==> src/rtl/ks_multiword_add_seq_if.sv <==
// Bundle of the operand, result and adder-side signals of the multi-word add sequencer.
// The slave modport is the sequencer's view; the master modport is its surroundings.
interface ks_multiword_add_seq_if #(
    parameter int BW    = 32,
    parameter int WORDS = 4
);
    logic                  in_valid;
    logic                  in_ready;
    logic [WORDS*BW-1:0]   in_a;
    logic [WORDS*BW-1:0]   in_b;
    logic                  in_cin;
    logic [BW-1:0]         add_a;
    logic [BW-1:0]         add_b;
    logic                  add_cin;
    logic [BW-1:0]         add_sum;
    logic                  add_cout;
    logic                  out_valid;
    logic                  out_ready;
    logic [WORDS*BW-1:0]   out_sum;
    logic                  out_cout;
    logic                  busy;

    modport slave (
        input  in_valid, in_a, in_b, in_cin, add_sum, add_cout, out_ready,
        output in_ready, add_a, add_b, add_cin, out_valid, out_sum, out_cout, busy
    );

    modport master (
        output in_valid, in_a, in_b, in_cin, add_sum, add_cout, out_ready,
        input  in_ready, add_a, add_b, add_cin, out_valid, out_sum, out_cout, busy
    );
endinterface

==> src/rtl/ks_multiword_add_seq.sv <==
// Feeds a WORDS*BW-bit add through a BW-bit adder one word per step, LS word first,
// chaining the adder carry between words and returning the full sum plus final carry.
module ks_multiword_add_seq #(
    parameter int BW      = 32,
    parameter int WORDS   = 4,
    parameter int ADD_LAT = 1
) (
    input logic                   clk,
    input logic                   reset,
    ks_multiword_add_seq_if.slave bus
);
    localparam int IW = (WORDS > 1) ? $clog2(WORDS) : 1;
    localparam int CW = $clog2(ADD_LAT + 2);

    typedef enum logic [1:0] {IDLE, RUN, DONE} state_t;

    state_t                state_reg, state_next;
    logic [WORDS*BW-1:0]   a_reg, a_next;
    logic [WORDS*BW-1:0]   b_reg, b_next;
    logic [WORDS*BW-1:0]   sum_reg, sum_next;
    logic                  cout_reg, cout_next;
    logic                  valid_reg, valid_next;
    logic [BW-1:0]         add_a_reg, add_a_next;
    logic [BW-1:0]         add_b_reg, add_b_next;
    logic                  add_cin_reg, add_cin_next;
    logic [IW-1:0]         idx_reg, idx_next;
    logic [CW-1:0]         cnt_reg, cnt_next;

    logic [BW-1:0]         a_words [WORDS];
    logic [BW-1:0]         b_words [WORDS];
    logic [IW-1:0]         idx_inc;
    logic                  cnt_done;
    logic                  last_word;
    logic                  capture;

    assign idx_inc   = idx_reg + IW'(1);
    assign cnt_done  = (cnt_reg == CW'(ADD_LAT));
    assign last_word = (idx_reg == IW'(WORDS - 1));
    assign capture   = (state_reg == RUN) && cnt_done;

    // Each result word only updates on the step that owns it; all others hold.
    generate
        for (genvar gi = 0; gi < WORDS; gi++) begin : g_word
            assign a_words[gi] = a_reg[gi*BW +: BW];
            assign b_words[gi] = b_reg[gi*BW +: BW];
            assign sum_next[gi*BW +: BW] = (capture && idx_reg == IW'(gi)) ?
                                           bus.add_sum : sum_reg[gi*BW +: BW];
        end
    endgenerate

    always_ff @(posedge clk or posedge reset) begin
        if (reset) begin
            state_reg   <= IDLE;
            a_reg       <= '0;
            b_reg       <= '0;
            sum_reg     <= '0;
            cout_reg    <= 1'b0;
            valid_reg   <= 1'b0;
            add_a_reg   <= '0;
            add_b_reg   <= '0;
            add_cin_reg <= 1'b0;
            idx_reg     <= '0;
            cnt_reg     <= '0;
        end else begin
            state_reg   <= state_next;
            a_reg       <= a_next;
            b_reg       <= b_next;
            sum_reg     <= sum_next;
            cout_reg    <= cout_next;
            valid_reg   <= valid_next;
            add_a_reg   <= add_a_next;
            add_b_reg   <= add_b_next;
            add_cin_reg <= add_cin_next;
            idx_reg     <= idx_next;
            cnt_reg     <= cnt_next;
        end
    end

    always_comb begin
        state_next   = state_reg;
        a_next       = a_reg;
        b_next       = b_reg;
        cout_next    = cout_reg;
        valid_next   = valid_reg;
        add_a_next   = add_a_reg;
        add_b_next   = add_b_reg;
        add_cin_next = add_cin_reg;
        idx_next     = idx_reg;
        cnt_next     = cnt_reg;
        case (state_reg)
            IDLE: begin
                if (bus.in_valid) begin
                    a_next       = bus.in_a;
                    b_next       = bus.in_b;
                    add_a_next   = bus.in_a[BW-1:0];
                    add_b_next   = bus.in_b[BW-1:0];
                    add_cin_next = bus.in_cin;
                    idx_next     = '0;
                    cnt_next     = '0;
                    state_next   = RUN;
                end
            end
            RUN: begin
                if (cnt_done) begin
                    if (!last_word) begin
                        add_a_next   = a_words[idx_inc];
                        add_b_next   = b_words[idx_inc];
                        add_cin_next = bus.add_cout;
                        idx_next     = idx_inc;
                        cnt_next     = '0;
                    end else begin
                        cout_next  = bus.add_cout;
                        valid_next = 1'b1;
                        state_next = DONE;
                    end
                end else begin
                    cnt_next = cnt_reg + CW'(1);
                end
            end
            DONE: begin
                if (bus.out_ready) begin
                    valid_next = 1'b0;
                    state_next = IDLE;
                end
            end
            default: state_next = IDLE;
        endcase
    end

    assign bus.in_ready  = (state_reg == IDLE);
    assign bus.busy      = (state_reg != IDLE);
    assign bus.add_a     = add_a_reg;
    assign bus.add_b     = add_b_reg;
    assign bus.add_cin   = add_cin_reg;
    assign bus.out_valid = valid_reg;
    assign bus.out_sum   = sum_reg;
    assign bus.out_cout  = cout_reg;
endmodule
==> src/flat_wrapper.sv <==
// flat-port wrapper written by rule: the top's interface ports become plain ports
module ks_multiword_add_seq_flat 
#(
    parameter int BW      = 32,
    parameter int WORDS   = 4,
    parameter int ADD_LAT = 1
)
  (clk, reset, bus_in_valid, bus_in_a, bus_in_b, bus_in_cin, bus_add_sum, bus_add_cout, bus_out_ready, bus_in_ready, bus_add_a, bus_add_b, bus_add_cin, bus_out_valid, bus_out_sum, bus_out_cout, bus_busy);
  ks_multiword_add_seq_if #(.BW(BW), .WORDS(WORDS)) bus_i ();
  input logic clk;
  input logic reset;
  input wire logic [$bits(bus_i.in_valid)-1:0] bus_in_valid;
  input wire logic [$bits(bus_i.in_a)-1:0] bus_in_a;
  input wire logic [$bits(bus_i.in_b)-1:0] bus_in_b;
  input wire logic [$bits(bus_i.in_cin)-1:0] bus_in_cin;
  input wire logic [$bits(bus_i.add_sum)-1:0] bus_add_sum;
  input wire logic [$bits(bus_i.add_cout)-1:0] bus_add_cout;
  input wire logic [$bits(bus_i.out_ready)-1:0] bus_out_ready;
  output wire logic [$bits(bus_i.in_ready)-1:0] bus_in_ready;
  output wire logic [$bits(bus_i.add_a)-1:0] bus_add_a;
  output wire logic [$bits(bus_i.add_b)-1:0] bus_add_b;
  output wire logic [$bits(bus_i.add_cin)-1:0] bus_add_cin;
  output wire logic [$bits(bus_i.out_valid)-1:0] bus_out_valid;
  output wire logic [$bits(bus_i.out_sum)-1:0] bus_out_sum;
  output wire logic [$bits(bus_i.out_cout)-1:0] bus_out_cout;
  output wire logic [$bits(bus_i.busy)-1:0] bus_busy;
  assign bus_i.in_valid = bus_in_valid;
  assign bus_i.in_a = bus_in_a;
  assign bus_i.in_b = bus_in_b;
  assign bus_i.in_cin = bus_in_cin;
  assign bus_i.add_sum = bus_add_sum;
  assign bus_i.add_cout = bus_add_cout;
  assign bus_i.out_ready = bus_out_ready;
  assign bus_in_ready = bus_i.in_ready;
  assign bus_add_a = bus_i.add_a;
  assign bus_add_b = bus_i.add_b;
  assign bus_add_cin = bus_i.add_cin;
  assign bus_out_valid = bus_i.out_valid;
  assign bus_out_sum = bus_i.out_sum;
  assign bus_out_cout = bus_i.out_cout;
  assign bus_busy = bus_i.busy;
  ks_multiword_add_seq #(.BW(BW), .WORDS(WORDS), .ADD_LAT(ADD_LAT)) u_core (.clk(clk), .reset(reset), .bus(bus_i));
endmodule
==> config.mk <==
export PLATFORM = asap7
export DESIGN_NAME = ks_multiword_add_seq_flat
export DESIGN_NICKNAME = d
export VERILOG_FILES = /design/src/rtl/ks_multiword_add_seq_if.sv /design/src/rtl/ks_multiword_add_seq.sv /design/src/flat_wrapper.sv
export SDC_FILE = /design/constraint.sdc
export NUM_CORES = 1
export LEC_CHECK = 0
export BUFFER_PORTS_ARGS = -buffer_cell BUFx2_ASAP7_75t_R
export CAP_MARGIN = 40
export CORE_MARGIN = 3
export CORE_UTILIZATION = 45
export CORNER = BC
export DETAILED_ROUTE_END_ITERATION = 6
export GPL_TIMING_DRIVEN = 0
export HOLD_SLACK_MARGIN = 2.0
export PLACE_DENSITY = 0.68
export SYNTH_ARGS = -nofsm -noshare
export SYNTH_HDL_FRONTEND = slang
export SYNTH_SLANG_ARGS = --single-unit
==> constraint.sdc <==
# times in ps, capacitances in fF
create_clock -name clk -period 1610 [get_ports clk]
set_input_delay 241.5 -clock clk [delete_from_list [all_inputs] [get_ports clk]]
set_output_delay 241.5 -clock clk [all_outputs]
set_load 5 [all_outputs]
==> results.toml, run 1 <==
[run_status]
status = "finished, final reports clean"

[setup_path]
crit_path_max_incr_delay_ps = 58
startpoint = "u_core.state_reg[1]"
critPathLaunchType = "register"
cp-end-kind = "primary output"
crit_slowest_cell = "DFFASRHQNx1"
rr_worst_depth = 6
rr_startpoint = "u_core.state_reg[1]"
cp_max_fo = 6
critPathArrivalTime_ps = 192
worstPathRequired_ps = 1369
crit_chain = "AND2x2, INVx1, BUFx2"
crit_type = "register to primary output"

[placement]
gp_congestion = 0.579
hpwl_mm = 8.31
io_buffer_count = 490
place_inst = 3481

[timing]
post-route-min-period_ps = 434
skew_ps = 8.14
period_share_pct = 26.9
slew_headroom_pct = 60.4
setup_viol = 0
max_clock_freq_mhz = 2310
finalHoldWorstSlack_ps = 42.6
hold_viol = 0
rsz0062_at_grt = "no"
drv_slew = 0
setup_tns_ps = 0
tightest_slew_ps = 127

[route]
dr_total_vias = 25348
dr.pass1.iters = 4
wl_m2_mm = 3.62
ant_nets = 0
wire_per_inst_um = 3.02
wl_m3_mm = 4.70
drt-initial-drc-count = 598
drc_errors = 0
wirelength_mm = 10.7
route.m4.wl_mm = 1.67
avgViaCountPerCell = 7.19

[logic_synthesis]
postSynthCellCount = 2278
syn_area_um2 = 332
synth_top_area_cell = "DFFASRHQNx1"
synthDominantCellAreaShare_pct = 52.2
ys_ff_latch = 457
seq_area_frac_synth_pct = 52.2
synth_area_leaders = "DFFASRHQNx1 (52%), OA21x2 (12%), NAND2x1 (11%)"
synth_cell_types = 24
yosys_warnings = 1
syn_avg_cell_area_um2 = 0.146

[clock_network]
cts_tree = "built"
worstSkewPairLatency_ps = 79
clk_pin_slew_worst_paths_ps = 15
hold_buffers = 0
cts_setup_buffers = 0
cts.path.max_buffers = 3
cts.repair.resized = 0
cts_made_buffers = 25
cts_htree_levels = 1
ctsRootBufferMaster = "BUFx8"
clock-sinks = 457

[global_route]
grt_max_degree = 59
use_m3_pct = 20.8
grt.busiest_layer = "M2"
grt-ovfl-total = 0
use_m2_pct = 24.0
grt_pass1_wl_mm = 15.1
track_usage_pct = 11.1
grt_pass1_vias = 22697
grt_use_m4_pct = 6.23

[min_path]
hp-class = "register to register"
holdPathStages = 1
worstHoldStart = "u_core.bus.out_valid"

[layout]
diodes = 0
multi_input_area_um2 = 128
fin_util_pct = 56.3
areaGrowthSynthToFinish_pct = 22.9
seq_area_um2 = 173
finalNonFillerCells = 3527
nNetsFinal = 3554
fillers = 3935
drive_gt1_share_pct = 39.7

[floorplanning]
row_count = 99
die_w_um = 33.2
die_area_mm2 = 0.00110
die_h_um = 33.2
core_area_um2 = 725
ios = 491
start_util_pct = 45.8

[pwr]
leakagePower_nw = 196
powerDensity_mw_per_mm2 = 6550
peakVddDrop_v = 0.00265

[flow_run]
drv_cap = 0
-- worst max-delay path, delay by kind of cell, from the launching register on --
family	cells	cell delay [ps]
flip-flops	1	58
AND/OR/NAND/NOR	1	29
buffers and inverters	2	27
-- cell usage in the layout (no fill, tap or decap) --
| cell | Yosys | layout |
|---|---|---|
| AND2x2 | 4 | 4 |
| AND3x1 | 1 | 1 |
| AND4x1 | 1 | 1 |
| AO21x1 | 5 | 5 |
| AO22x1 | 64 | 64 |
| AOI211x1 | 64 | 64 |
| AOI21x1 | 1 | 1 |
| BUFx12 | 0 | 2 |
| BUFx16f | 0 | 31 |
| BUFx2 | 123 | 616 |
| BUFx3 | 33 | 33 |
| BUFx4f | 7 | 7 |
| BUFx6f | 5 | 5 |
| BUFx8 | 0 | 10 |
| DFFASRHQNx1 | 457 | 457 |
| INVx1 | 396 | 395 |
| INVx3 | 0 | 4 |
| INVx4 | 0 | 4 |
| INVx5 | 0 | 1 |
| INVx8 | 0 | 1 |
| NAND2x1 | 422 | 422 |
| NOR2x1 | 3 | 3 |
| OA211x2 | 129 | 129 |
| OA21x2 | 389 | 389 |
| OA31x2 | 1 | 1 |
| OAI21x1 | 2 | 2 |
| OAI22x1 | 1 | 1 |
| OR2x2 | 66 | 66 |
| OR3x1 | 99 | 99 |
| OR4x1 | 4 | 4 |
| TIEHIx1 | 1 | 457 |
-- cells in the mapped netlist, drive strengths merged --
| cell | instances |
|---|---|
| OR2 | 66 |
| OA21 | 389 |
| OA211 | 129 |
| AND3 | 1 |
| OAI21 | 2 |
| AOI211 | 64 |
| OAI22 | 1 |
| DFFASRHQN | 457 |
| OR3 | 99 |
| NAND2 | 422 |
| OA31 | 1 |
| NOR2 | 3 |
| INV | 396 |
| TIEHI | 1 |
| AO21 | 5 |
| AOI21 | 1 |
| AND2 | 4 |
| OR4 | 4 |
| BUF | 168 |
| AO22 | 64 |
| AND4 | 1 |
-- final timing paths --
| kind | end | slack [ps] |
|---|---|---|
| max | bus_busy | 1176 |
| min | u_core.bus.out_valid | 43 |
| max reg2reg | u_core.bus.add_a[25] | 1375 |
| min reg2reg | u_core.bus.out_valid | 43 |
| max in group asynchronous | u_core.a_reg[107] | 1229 |
| min in group asynchronous | u_core.b_reg[109] | 174 |
-- metal layers --
| layer | vias to the layer above | part of all wire, % |
|---|---|---|
| M7 | - | 0.028 |
| M5 | 12 | 6.2 |
| M3 | 2028 | 44 |
| M2 | 14111 | 34 |
| M4 | 377 | 16 |
| M1 | 8818 | - |
| M6 | 2 | 0.0094 |
-- layout make-up --
class | count | share of cell area, %
Tie cell | 457 | 4.90
Sequential cell | 457 | 42.4
Clock buffer | 37 | 2.33
Clock inverter | 9 | 0.200
Buffer | 168 | 3.28
Tap cell | 248 | 1.77
Multi-Input combinational cell | 1256 | 31.4
Timing Repair Buffer | 499 | 9.46
Inverter | 396 | 4.25
-- stage by stage --
step           setup slack [ps]  power (mW)  instance area [um2]
2_1_floorplan               490        2.06                  352
3_3_place_gp                215        2.37                  395
3_5_place_dp               1190        2.36                  398
4_1_cts                    1173        2.68                  408
5_1_grt                    1169        2.76                  408
6_report                   1176        2.68                  408
-- power by group --
| group | internal (mW) | leakage (nW) | total (mW) | switching [mW] |
|---|---|---|---|---|
| combinational | 0.668 | 131 | 1.46 | 0.788 |
| sequential | 0.772 | 55.7 | 0.894 | 0.122 |
| clock | 0.168 | 9.90 | 0.325 | 0.157 |
-- cells by family after synthesis --
| family | synth area share, % |
|---|---|
| flops | 52.2 |
| other cells | 0.0132 |
| buf+inv | 9.25 |
| simple gates | 15.8 |
| compound gates | 22.7 |
Note: power is estimated with default switching activity, not from simulation.
==> run 2, diff against run 1 <==
--- a/config.mk
+++ b/config.mk
@@ -5,6 +5,7 @@
 export SDC_FILE = /design/constraint.sdc
 export NUM_CORES = 1
 export LEC_CHECK = 0
+export ABC_AREA = 1
 export BUFFER_PORTS_ARGS = -buffer_cell BUFx2_ASAP7_75t_R
 export CAP_MARGIN = 40
 export CORE_MARGIN = 3
@@ -13,7 +14,7 @@
 export DETAILED_ROUTE_END_ITERATION = 6
 export GPL_TIMING_DRIVEN = 0
 export HOLD_SLACK_MARGIN = 2.0
-export PLACE_DENSITY = 0.68
+export PLACE_DENSITY = 0.7
 export SYNTH_ARGS = -nofsm -noshare
 export SYNTH_HDL_FRONTEND = slang
 export SYNTH_SLANG_ARGS = --single-unit
==> constraint.sdc (replaced) <==
# times in ps, capacitances in fF
create_clock -name clk -period 391 [get_ports clk]
set_input_delay 58.65 -clock clk [delete_from_list [all_inputs] [get_ports clk]]
set_output_delay 58.65 -clock clk [all_outputs]
set_load 5 [all_outputs]
==> run 2 against run 1 <==
  * The run now ends with max-slew violations unresolved
  * Register-to-register slack got worse by 1200 ps
  * Clock power rose to 3.9 times the previous value
  * Count of clock-buffer cells in the layout fell by 2
  * Non-clock buffer count is 159 higher
  * Final cell count up 14%
  * Synthesized cell count is 15% higher
  * Combinational power grew to 4.4 times the previous value
==> results.toml, run 2 <==
[setup_path]
crit_top_cell = "BUFx2"
cp-end-kind = "primary output"
cp_max_fo = 10
crit_path_max_incr_delay_ps = 60
critPathLaunchType = "register"
cp_top_family = "buffers and inverters"
crit_slowest_cell = "DFFASRHQNx1"
worstPathRequired_ps = 332
crit_chain = "AND2x2, BUFx2, BUFx2, INVx1, BUFx2"
crit_type = "register to primary output"
critPathArrivalTime_ps = 273
crit_buf_inv = 4
ff2ff_setup_slack_ps = 145

[timing]
drv_slew = 89
setup_tns_ps = 0
max_clock_freq_mhz = 3010
tightest_slew_ps = 398
rsz0062_at_grt = "no"
slew_headroom_pct = -24.5
post-route-min-period_ps = 332
setup_viol = 0
hold_viol = 0
skew_ps = 8.11
period_share_pct = 84.9

[logic_synthesis]
ys_ff_latch = 457
syn_avg_cell_area_um2 = 0.136
postSynthCellCount = 2623
ys.flop_type = "DFFASRHQNx1"
synthDominantCellAreaShare_pct = 48.4
ys_top_cells_by_count = "INVx1 (538), DFFASRHQNx1 (457), AO21x1 (426)"
syn_area_um2 = 358
seq_area_frac_synth_pct = 48.4
synth_top_area_cell = "DFFASRHQNx1"
synthMostInstantiatedCell = "INVx1"
synth_cell_types = 22
async_reset_ff_share_pct = 100
yosys_warnings = 1
synth_area_leaders = "DFFASRHQNx1 (48%), NAND3x1 (10%), AO21x1 (10%)"

[global_route]
grt_max_degree = 132
grt-ovfl-total = 0
track_usage_pct = 11.0
grt_pass1_vias = 23932
grt_pass1_wl_mm = 15.5

[layout]
fin_util_pct = 56.7
areaGrowthSynthToFinish_pct = 24.1
diodes = 0
layout_common_cells = "BUFx2 (790), INVx1 (537), DFFASRHQNx1 (457), TIEHIx1 (457), AO21x1 (426)"
mostFrequentLayoutCell = "BUFx2"
nNetsFinal = 4048
final_cell_area_um2 = 444
fillers = 4291
seq_area_um2 = 173
multi_input_area_um2 = 147
finalNonFillerCells = 4028
drive_gt1_share_pct = 23.9

[route]
wire_per_inst_um = 2.75
drc_errors = 0
wirelength_mm = 11.1
dr.pass1.iters = 4
drt-initial-drc-count = 491
avgViaCountPerCell = 6.83
ant_nets = 0
dr_total_vias = 27522

[clock_network]
cts.path.max_buffers = 3
cts.repair.resized = 0
ctsRootBufferMaster = "BUFx8"
worstSkewPairLatency_ps = 75
cts_made_buffers = 25
cts_tree = "built"
cts_htree_levels = 1
clock-sinks = 457
cts_setup_buffers = 0
clk_pin_slew_worst_paths_ps = 16

[floorplanning]
die_h_um = 34.2
row_count = 103
core_area_um2 = 782
start_util_pct = 45.7
ios = 491
die_area_mm2 = 0.00117
die_w_um = 34.2

[placement]
placed_area_um2 = 422
io_buffer_count = 489
place_inst = 3829
hpwl_mm = 8.71
gp_congestion = 0.586

[run_status]
violations = "max-slew violations"
status = "finished, violations left"

[pwr]
internal-power_mw = 5.95
comb_power_share_pct = 58.6
p_sw_share_pct = 46.0
leakagePower_nw = 206
peakVddDrop_v = 0.00754
powerDensity_mw_per_mm2 = 24800
switchingPower_mw = 5.07
p_clk_share_pct = 11.6
power_frac_seq_pct = 29.8

[flow_run]
drv_cap = 0

[min_path]
hp-class = "input pin to register"
-- run 2: cell types whose count changed after synthesis, moves of 187 or more --
cell / change
NAND3x1: +234
NAND2x1: -200
AND3x1: +187
NOR2x1: +254
OA21x2: -373
AO21x1: +421
-- run 2: final timing paths --
kind,cells after the start,from,to
setup / recovery,5,u_core.state_reg[1],bus_busy
hold / removal,3,bus_in_a[97],u_core.a_reg[97]
setup reg to reg,6,u_core.state_reg[1],u_core.a_reg[23]
hold reg to reg,1,u_core.cnt_reg[1],u_core.cnt_reg[1]
max in group asynchronous,5,reset,u_core.a_reg[39]
min in group asynchronous,3,reset,u_core.bus.out_sum[67]
-- run 2: tightest hold or removal path: cells and delay by family --
family | cells | cell delay (ps)
and+or+nand+nor | 1 | 11
AOI/OAI and AO/OA | 1 | 13
buffers and inverters | 1 | 11
-- run 2: power by group through the flow --
stage / Combinational, mW / Sequential [mW] / Clock (mW)
finish: 6.46 / 3.28 / 1.28
global placement: 6.36 / 3.35 / 0
floorplan: 5.14 / 3.32 / 0
CTS: 6.46 / 3.28 / 1.29
global route: 6.72 / 3.31 / 1.34
detailed placement: 6.41 / 3.32 / 0
-- run 2: layer usage --
metal	track usage (%)	wire, um	share of wire (%)
M2	24.2	3760	34
M3	20.5	4840	44
M4	5.42	1760	16
M5	3.96	717	6.5
M6	0.0785	10	0.090
M7	0	2	0.018
-- run 2: repair_timing --
| action | 4_1_cts | 5_1_grt |
|---|---|---|
| setup endpoints to repair | 0 | 0 |
| hold buffers | 146 | 9 |
| hold endpoints to repair | 160 | 9 |
-- run 2: cell type report --
| type | instances | area share [%] |
|---|---|---|
| flip-flops and latches | 457 | 39.0 |
| multi-input cells | 1446 | 33.2 |
| repair buffers | 648 | 11.0 |
| inverters | 541 | 5.37 |
| tie cells | 457 | 4.50 |
| plain buffers | 178 | 3.06 |
| clock buffers | 35 | 1.99 |
| well taps | 258 | 1.69 |
| clock inverters | 8 | 0.213 |
-- run 2: through the flow --
stage | hold WS, ps | power (mW) | worst slack (ps)
3_5_place_dp | 39.0 | 9.73 | 141
4_1_cts | 2.06 | 11.0 | 58.0
2_1_floorplan | 37.3 | 8.46 | 44.7
5_1_grt | 2.19 | 11.4 | 49.0
3_3_place_gp | 39.1 | 9.71 | -140
6_report | 5.20 | 11.0 | 59.2
-- run 2: logic make-up after synthesis --
logic type	count (synthesis)	synth area share, %
buffers and inverters	719	10.4
flip-flops	457	48.4
XOR/XNOR	1	0.0448
AND/OR/NAND/NOR	920	27.5
other	1	0.0122
AO/OA/AOI/OAI	525	13.6
==> run 3, diff against run 2 <==
--- a/config.mk
+++ b/config.mk
@@ -5,7 +5,7 @@
 export SDC_FILE = /design/constraint.sdc
 export NUM_CORES = 1
 export LEC_CHECK = 0
-export ABC_AREA = 1
+export ABC_AREA = 0
 export BUFFER_PORTS_ARGS = -buffer_cell BUFx2_ASAP7_75t_R
 export CAP_MARGIN = 40
 export CORE_MARGIN = 3
@@ -14,7 +14,7 @@
 export DETAILED_ROUTE_END_ITERATION = 6
 export GPL_TIMING_DRIVEN = 0
 export HOLD_SLACK_MARGIN = 2.0
-export PLACE_DENSITY = 0.7
+export PLACE_DENSITY = 0.71
 export SYNTH_ARGS = -nofsm -noshare
 export SYNTH_HDL_FRONTEND = slang
 export SYNTH_SLANG_ARGS = --single-unit
==> constraint.sdc (replaced) <==
# times in ps, capacitances in fF
create_clock -name clk -period 277 [get_ports clk]
set_input_delay 41.55 -clock clk [delete_from_list [all_inputs] [get_ports clk]]
set_output_delay 41.55 -clock clk [all_outputs]
set_load 5 [all_outputs]
==> run 3 against run 2 <==
  * The run still ends with max-slew violations unresolved
  * Design area increased by 3.7%
  * Combinational power increased by 42%
  * Die area down 6.0%
  * Global-route usage is 1.1 points higher
  * Power increased by 49%
  * Sequential share of layout area is 1.4 points lower
  * Critical path depth up 3
  * Non-clock buffer count rose by 559
  * Core utilization up 6.8 points
  * Clock skew grew 0.42 ps
  * Sequential cell count unchanged
  * Critical path type is now input pin to asynchronous set/reset pin
  * Critical endpoint is now u_core.bus.add_a[14]
==> results.toml, run 3 (same netlist as run 1, synthesis figures left out) <==
[run_status]
status = "finished, violations left"
violations = "max-slew violations"

[clock_network]
cts_tree = "built"
cts_made_buffers = 25
clock-sinks = 457
clk_pin_slew_worst_paths_ps = 15
ctsRootBufferMaster = "BUFx8"
cts_htree_levels = 1
cts.repair.resized = 0
worstSkewPairLatency_ps = 77
cts.path.max_buffers = 3

[setup_path]
critPathLaunchType = "input pin"
rr_worst_depth = 6
rr_startpoint = "u_core.state_reg[1]"
crit_type = "input pin to asynchronous set/reset pin"
critPathArrivalTime_ps = 352
cp_max_fo = 118
worstPathRequired_ps = 374
startpoint = "reset"
cp-end-kind = "asynchronous set/reset pin"

[global_route]
grt-ovfl-total = 0
grt_max_degree = 131
grt_pass1_vias = 26883
track_usage_pct = 12.1
grt_pass1_wl_mm = 16.7

[route]
drc_errors = 0
wl_m2_mm = 3.66
route.m4.wl_mm = 1.90
avgViaCountPerCell = 6.83
dr.pass1.iters = 6
wl_m3_mm = 5.38
wirelength_mm = 11.6
wire_per_inst_um = 2.73
dr_total_vias = 28990
ant_nets = 0
drt-initial-drc-count = 520

[layout]
finalNonFillerCells = 4244
mostFrequentLayoutCell = "BUFx2"
drive_gt1_share_pct = 50.6
fillers = 3569
layout_common_cells = "BUFx2 (1337), DFFASRHQNx1 (457), TIEHIx1 (457)"
areaGrowthSynthToFinish_pct = 38.7
diodes = 0
nNetsFinal = 4272

[pwr]
powerDensity_mw_per_mm2 = 35500
power_frac_seq_pct = 31.9
switchingPower_mw = 6.45
peakVddDrop_v = 0.0184
p_clk_share_pct = 11.9
internal-power_mw = 9.92
leakagePower_nw = 229
p_sw_share_pct = 39.4
comb_power_share_pct = 56.2
power_mw = 16.4

[placement]
hpwl_mm = 8.27
io_buffer_count = 490
place_inst = 3475
gp_congestion = 0.586
preCtsSetupSlack_ps = 53.9

[timing]
rsz0062_at_grt = "no"
slew_headroom_pct = -16.3
post-route-min-period_ps = 256
hold_viol = 0
skew_ps = 8.53
setup_ws_ps = 21.1
tightest_slew_ps = 372
setup_viol = 0
max_clock_freq_mhz = 3910
period_share_pct = 92.4
drv_slew = 69

[floorplanning]
die_area_mm2 = 0.00110
die_w_um = 33.2
start_util_pct = 45.8
die_h_um = 33.2
ios = 491
row_count = 99
core_area_um2 = 725

[min_path]
worstHoldStart = "bus_in_b[7]"
holdPathStages = 5
hp-class = "input pin to register"

[flow_run]
drv_cap = 0
[run 3: what timing repair did]
item                       in CTS  in global routing
hold buffers                  705                 17
setup buffers                   0                  0
hold endpoints to repair      547                 17
setup endpoints to repair       0                  0
[run 3: area by class of cell]
class,count,area (um2),area share [%]
buffer,168,13.4,2.91
inverter,396,17.5,3.79
tap,248,7.23,1.57
sequential,457,173,37.6
timing repair buffer,1217,90.4,19.6
multi-input combinational,1256,128,27.8
clock buffer,40,10.3,2.24
clock inverter,5,0.452,0.0981
tie,457,20.0,4.34
[run 3: metal layers]
metal	share of wire, %	track usage (%)	vias to the layer above
M2	32	25.7	15857
M1	-	-	10253
M7	0	0	-
M3	46	23.9	2505
M6	0	0	0
M5	5.5	4.00	6
M4	16	5.89	369
[run 3: power by group through the flow]
stage	registers [mW]	logic, mW	clock network, mW
final	5.21	9.20	1.95
after global routing	5.27	9.53	2.02
after global placement	5.30	8.35	0
after detailed placement	5.27	8.44	0
after CTS	5.21	9.11	1.95
after floorplan	5.20	6.69	0
[run 3: stage by stage]
stage / util [%] / hold WS [ps] / instance area (um2) / TNS [ps]
2_1_floorplan: - / 35.7 / 352 / 0
3_3_place_gp: 54.5 / 41.2 / 395 / -31066
3_5_place_dp: 54.7 / 44.1 / 396 / 0
4_1_cts: 63.3 / -7.48 / 459 / 0
5_1_grt: 63.6 / 2.01 / 461 / 0
6_report: 63.6 / 5.18 / 461 / 0
[run 3: worst paths after layout]
path,to,slack [ps]
max in group clk,u_core.a_reg[93],35
worst min-delay path,u_core.b_reg[7],5
worst min register to register,u_core.bus.out_sum[63],48
worst max register to register,u_core.a_reg[93],35
min in group asynchronous,u_core.bus.add_b[13],18
worst max-delay path,u_core.bus.add_a[14],21
[run 3: critical path, cell delays in order]
cell and delay [ps]:
BUFx2 11, BUFx2 12, BUFx2 12, BUFx2 21, INVx11 15, BUFx24 32
BUFx16f 21, BUFx24 37
